### src/rtl/mdu_hilo.sv
// ============================================================================
// mdu_hilo : multiply/divide unit holding the HI/LO registers (EX stage)
// Rev 1.0  : initial release
// ============================================================================
`default_nettype none

module mdu_hilo (
    input  logic        clock,
    input  logic        reset,
    input  logic        start,
    input  logic [2:0]  op,
    input  logic [31:0] operand_a,
    input  logic [31:0] operand_b,
    input  logic        flush,
    output logic        busy,
    output logic        done,
    output logic        div_zero,
    output logic [31:0] hi,
    output logic [31:0] lo
);

    localparam logic [2:0] c_OP_MULT  = 3'b000;
    localparam logic [2:0] c_OP_MULTU = 3'b001;
    localparam logic [2:0] c_OP_DIV   = 3'b010;
    localparam logic [2:0] c_OP_DIVU  = 3'b011;
    localparam logic [2:0] c_OP_MTHI  = 3'b100;
    localparam logic [2:0] c_OP_MTLO  = 3'b101;

    typedef enum logic [1:0] {
        S_IDLE = 2'd0,
        S_MUL  = 2'd1,
        S_DIV  = 2'd2,
        S_FIX  = 2'd3
    } state_t;

    state_t      r_state;
    logic [31:0] r_hi;
    logic [31:0] r_lo;
    logic [63:0] r_prod;
    logic [31:0] r_quo;
    logic [31:0] r_rem;
    logic [31:0] r_dsr;
    logic [4:0]  r_cnt;
    logic        r_neg_q;
    logic        r_neg_r;
    logic        r_zero;
    logic        r_done;
    logic        r_div_zero;

    logic        w_accept;
    logic        w_a_neg;
    logic        w_b_neg;
    logic [31:0] w_a_mag;
    logic [31:0] w_b_mag;
    logic [63:0] w_mul_a;
    logic [63:0] w_mul_b;
    logic [63:0] w_prod;
    logic [32:0] w_shift;
    logic [32:0] w_trial;

    assign busy     = (r_state != S_IDLE);
    assign done     = r_done;
    assign div_zero = r_div_zero;
    assign hi       = r_hi;
    assign lo       = r_lo;

    // flush in the same cycle as start blocks acceptance
    assign w_accept = start & ~busy & ~flush & ~(op[2] & op[1]);

    assign w_a_neg = (op == c_OP_DIV) & operand_a[31];
    assign w_b_neg = (op == c_OP_DIV) & operand_b[31];
    assign w_a_mag = w_a_neg ? (32'd0 - operand_a) : operand_a;
    assign w_b_mag = w_b_neg ? (32'd0 - operand_b) : operand_b;

    // Low 64 bits of the extended product equal the signed or unsigned product
    assign w_mul_a = {{32{~op[0] & operand_a[31]}}, operand_a};
    assign w_mul_b = {{32{~op[0] & operand_b[31]}}, operand_b};
    assign w_prod  = w_mul_a * w_mul_b;

    // Restoring step: shift in the next dividend bit, subtract, keep if non-negative
    assign w_shift = {r_rem, r_quo[31]};
    assign w_trial = w_shift - {1'b0, r_dsr};

    always_ff @(posedge clock) begin
        if (reset) begin
            r_state    <= S_IDLE;
            r_hi       <= 32'd0;
            r_lo       <= 32'd0;
            r_prod     <= 64'd0;
            r_quo      <= 32'd0;
            r_rem      <= 32'd0;
            r_dsr      <= 32'd0;
            r_cnt      <= 5'd0;
            r_neg_q    <= 1'b0;
            r_neg_r    <= 1'b0;
            r_zero     <= 1'b0;
            r_done     <= 1'b0;
            r_div_zero <= 1'b0;
        end else begin
            r_done     <= 1'b0;
            r_div_zero <= 1'b0;
            if (flush && (r_state != S_IDLE)) begin
                r_state <= S_IDLE;
            end else begin
                case (r_state)
                    S_IDLE: begin
                        if (w_accept) begin
                            case (op)
                                c_OP_MTHI: r_hi <= operand_a;
                                c_OP_MTLO: r_lo <= operand_a;
                                c_OP_MULT, c_OP_MULTU: begin
                                    r_prod  <= w_prod;
                                    r_state <= S_MUL;
                                end
                                c_OP_DIV, c_OP_DIVU: begin
                                    r_quo   <= w_a_mag;
                                    r_dsr   <= w_b_mag;
                                    r_rem   <= 32'd0;
                                    r_cnt   <= 5'd0;
                                    r_neg_q <= w_a_neg ^ w_b_neg;
                                    r_neg_r <= w_a_neg;
                                    r_zero  <= (operand_b == 32'd0);
                                    r_state <= (operand_b == 32'd0) ? S_FIX : S_DIV;
                                end
                                default: ;
                            endcase
                        end
                    end
                    S_MUL: begin
                        {r_hi, r_lo} <= r_prod;
                        r_done       <= 1'b1;
                        r_state      <= S_IDLE;
                    end
                    S_DIV: begin
                        if (!w_trial[32]) begin
                            r_rem <= w_trial[31:0];
                            r_quo <= {r_quo[30:0], 1'b1};
                        end else begin
                            r_rem <= w_shift[31:0];
                            r_quo <= {r_quo[30:0], 1'b0};
                        end
                        r_cnt <= r_cnt + 5'd1;
                        if (r_cnt == 5'd31) begin
                            r_state <= S_FIX;
                        end
                    end
                    S_FIX: begin
                        if (!r_zero) begin
                            r_lo <= r_neg_q ? (32'd0 - r_quo) : r_quo;
                            r_hi <= r_neg_r ? (32'd0 - r_rem) : r_rem;
                        end
                        r_done     <= 1'b1;
                        r_div_zero <= r_zero;
                        r_state    <= S_IDLE;
                    end
                    default: r_state <= S_IDLE;
                endcase
            end
        end
    end

endmodule

`default_nettype wire

### config.mk
export PLATFORM = asap7
export DESIGN_NAME = mdu_hilo
export DESIGN_NICKNAME = d
export VERILOG_FILES = /design/src/rtl/mdu_hilo.sv
export SDC_FILE = /design/constraint.sdc
export NUM_CORES = 2
export LEC_CHECK = 0
export ABC_AREA = 0
export BUFFER_PORTS_ARGS = -buffer_cell BUFx3_ASAP7_75t_R
export CAP_MARGIN = 10
export CORE_UTILIZATION = 65
export CORNER = BC
export CTS_BUF_LIST = BUFx4_ASAP7_75t_R
export DETAILED_ROUTE_END_ITERATION = 10
export GPL_TIMING_DRIVEN = 0
export PLACE_DENSITY = 0.86
export SYNTH_ARGS = -nofsm -noshare
export SYNTH_HDL_FRONTEND = slang
export SYNTH_SLANG_ARGS = --single-unit
### constraint.sdc
# times in ps, capacitances in fF
create_clock -name clock -period 1140 [get_ports clock]
set_clock_uncertainty 5 [all_clocks]
set_input_delay 171 -clock clock [delete_from_list [all_inputs] [get_ports clock]]
set_output_delay 171 -clock clock [all_outputs]
set_load 0.5 [all_outputs]
==> flow_summary.toml <==
[cts]
root_buffer = "BUFx4"
cts_tree = "built"
numCtsBuffers = 35
hold_buffers = 0
cts_buffer_depth = 3
cts.sink_count = 236
h-tree-depth = 2
clock_latency_ps = 74
clk_pin_slew_ps = 14

[setup_path]
start_kind = "primary input"
required_ps = 1205
cp_num_buf_inv = 11
cp_slowest_cell = "FAx1"
endpoint_kind = "flip-flop"
cpPeakStageDelay_ps = 79
cp_common_cell = "FAx1"
path_max_fanout = 13
criticalPathCategory = "primary input to flip-flop"
arrival_ps = 1138
cp_top_family = "adder cells"

[drt]
drc = 0
dr.first_iter.drc_count = 1587
routed_wl_mm = 22.84
ant_nets = 0
wl_per_cell_um = 2.987
drtPass1Iterations = 7
vias = 59650
post_drt_via_cell_ratio = 7.801

[floorplanning]
die_area_mm2 = 0.001328
core.rowCount = 127
die_width_um = 36.45
coreArea_mm2 = 0.001180
initial_core_util = 0.6539
die_h_um = 36.45
num_io_pins = 138

[logic_synthesis]
syn-cell-area_um2 = 771.3
synth.net_count = 8251
ys_ff_latch = 236
ys.warnings.count = 1
syn_inst = 7145
async_reset_ff_frac = 0
yosys_most_used_dff = "DFFHQNx1"
synth_cell_type_count = 38
synth_area_per_cell_um2 = 0.1080
yosysSeqAreaShare = 0.08922

[global_route]
grt_max_degree = 16
grt_pass1_wl_mm = 33.01
grt_pass1_vias = 55930
track_usage = 0.2075
grt_overflow = 0

[final_layout]
area_growth_pct = 3.334
final_cell_mix = "2020 x INVx1, 1099 x AND2x2, 1035 x FAx1"
antenna_cells = 0
drive_gt1_frac = 0.4020
final_common_cell = "INVx1"
finish.instance_area_um2 = 797.0
nets = 8415

[timing]
finalHoldViolations = 0
grt_setup_unrepaired = "no"
fin_crit_sh = 0.9418
slew_headroom = 0.3584
tightest_slew_ps = 205.3
fin_ws_ps = 66.30
maxSlewViolCount = 0
fmax_mhz = 931.4
setup_viol = 0
finalCriticalPeriod_ps = 1074

[place]
dp_hpwl_mm = 19.26
dpl_worst_slack_ps = -68.46
io_buffers = 123
placed_area_um2 = 791.4
gp_congestion = 0.7240

[run]
drv_cap = 0

[worst_hold_path]
worstHoldPathType = "flip-flop to flip-flop"

[status]
status = "finished clean"
state kept, by name, indices dropped and copies added (netlist names):
name / count
r_prod: 64
hi: 32
lo: 32
r_dsr: 32
r_quo: 32
r_rem: 32
r_cnt: 5
r_state: 2
div_zero: 1
done: 1
r_neg_q: 1
r_neg_r: 1
r_zero: 1
through the flow:
step	std cells	TNS [ps]	utilization	hold WS, ps
after detailed placement	7586	-346.9	0.6709	34.22
after global routing	7646	0	0.6757	36.36
after floorplan	7145	0	-	31.83
after global placement	7586	-211.4	0.6709	34.60
after CTS	7642	0	0.6754	35.11
final	7646	0	0.6757	35.70
layout make-up:
class | instances | area, um^2
buffer | 416 | 30.36
clock buffer | 47 | 4.797
clock inverter | 9 | 0.5395
fill | 5701 | 382.5
inverter | 2020 | 88.35
multi-input combinational | 4473 | 583.8
sequential | 236 | 68.82
tap | 318 | 9.273
timing repair buffer | 127 | 11.11
synth_stat cells, types with 2 or more instances:
master    instances  area share
OA31x2            5      0.0014
MAJx2           138       0.023
NOR2x1          172       0.020
OR3x1           107       0.012
OR2x2           140       0.016
AOI21x1          42      0.0064
BUFx3             2     0.00023
BUFx2           414       0.039
AND4x1           17      0.0022
AND3x1          115       0.013
AO32x1            6     0.00091
OR4x1            20      0.0026
AO222x2           9      0.0020
AO31x2            4      0.0012
NOR3x1            3     0.00062
OAI21x1          34      0.0051
AO22x1            7      0.0012
OA21x2          158       0.021
OA22x2            2     0.00038
AOI211x1         28      0.0064
INVx1          2020        0.11
AO21x1          192       0.022
NAND3x1           6      0.0012
XNOR2x2         420       0.087
XOR2x2          177       0.037
DFFHQNx1        236       0.089
FAx1           1035        0.27
NAND2x1         246       0.028
AO221x1          51      0.0096
OR5x1             6     0.00091
OAI22x1          36      0.0068
OA211x2         193       0.029
AND2x2         1099        0.12
worst paths after layout:
kind	depth (start not counted)	from	endpoint	slack [ps]
setup / recovery	31	operand_a[31]	r_prod[59]	66
hold / removal	1	r_rem[30]	r_rem[30]	36
setup reg to reg	20	r_rem[0]	r_rem[7]	662
hold reg to reg	1	r_rem[30]	r_rem[30]	36
logic make-up (layout without fill, tap and decap cells):
kind of cell / after synthesis / after routing / share of synthesized area
DFF: 236 / 236 / 0.08922
xor gates and xnor gates: 597 / 597 / 0.1241
and+or+nand+nor: 1933 / 1933 / 0.2213
adders and majority gates: 1173 / 1173 / 0.2974
AOI/OAI and AO/OA: 770 / 770 / 0.1141
buffers and inverters: 2436 / 2619 / 0.1539
layer usage:
layer  wire length (um)  GRT usage  part of all wire
M2                 4992     0.3919              0.22
M3                10750     0.4163              0.47
M4                 5033     0.1145              0.22
M5                 1912    0.09887             0.084
M6                   96   0.001035            0.0042
M7                   52   0.002856            0.0023
what timing repair did:
item | 4_1_cts | 5_1_grt
setup buffers | 0 | 4
gates resized for setup | 0 | 0
setup endpoints to repair | 0 | 4
Power is left out: the tool's default activity adds up to more than one toggle a clock period on the data nets, which glitch-free logic cannot reach.
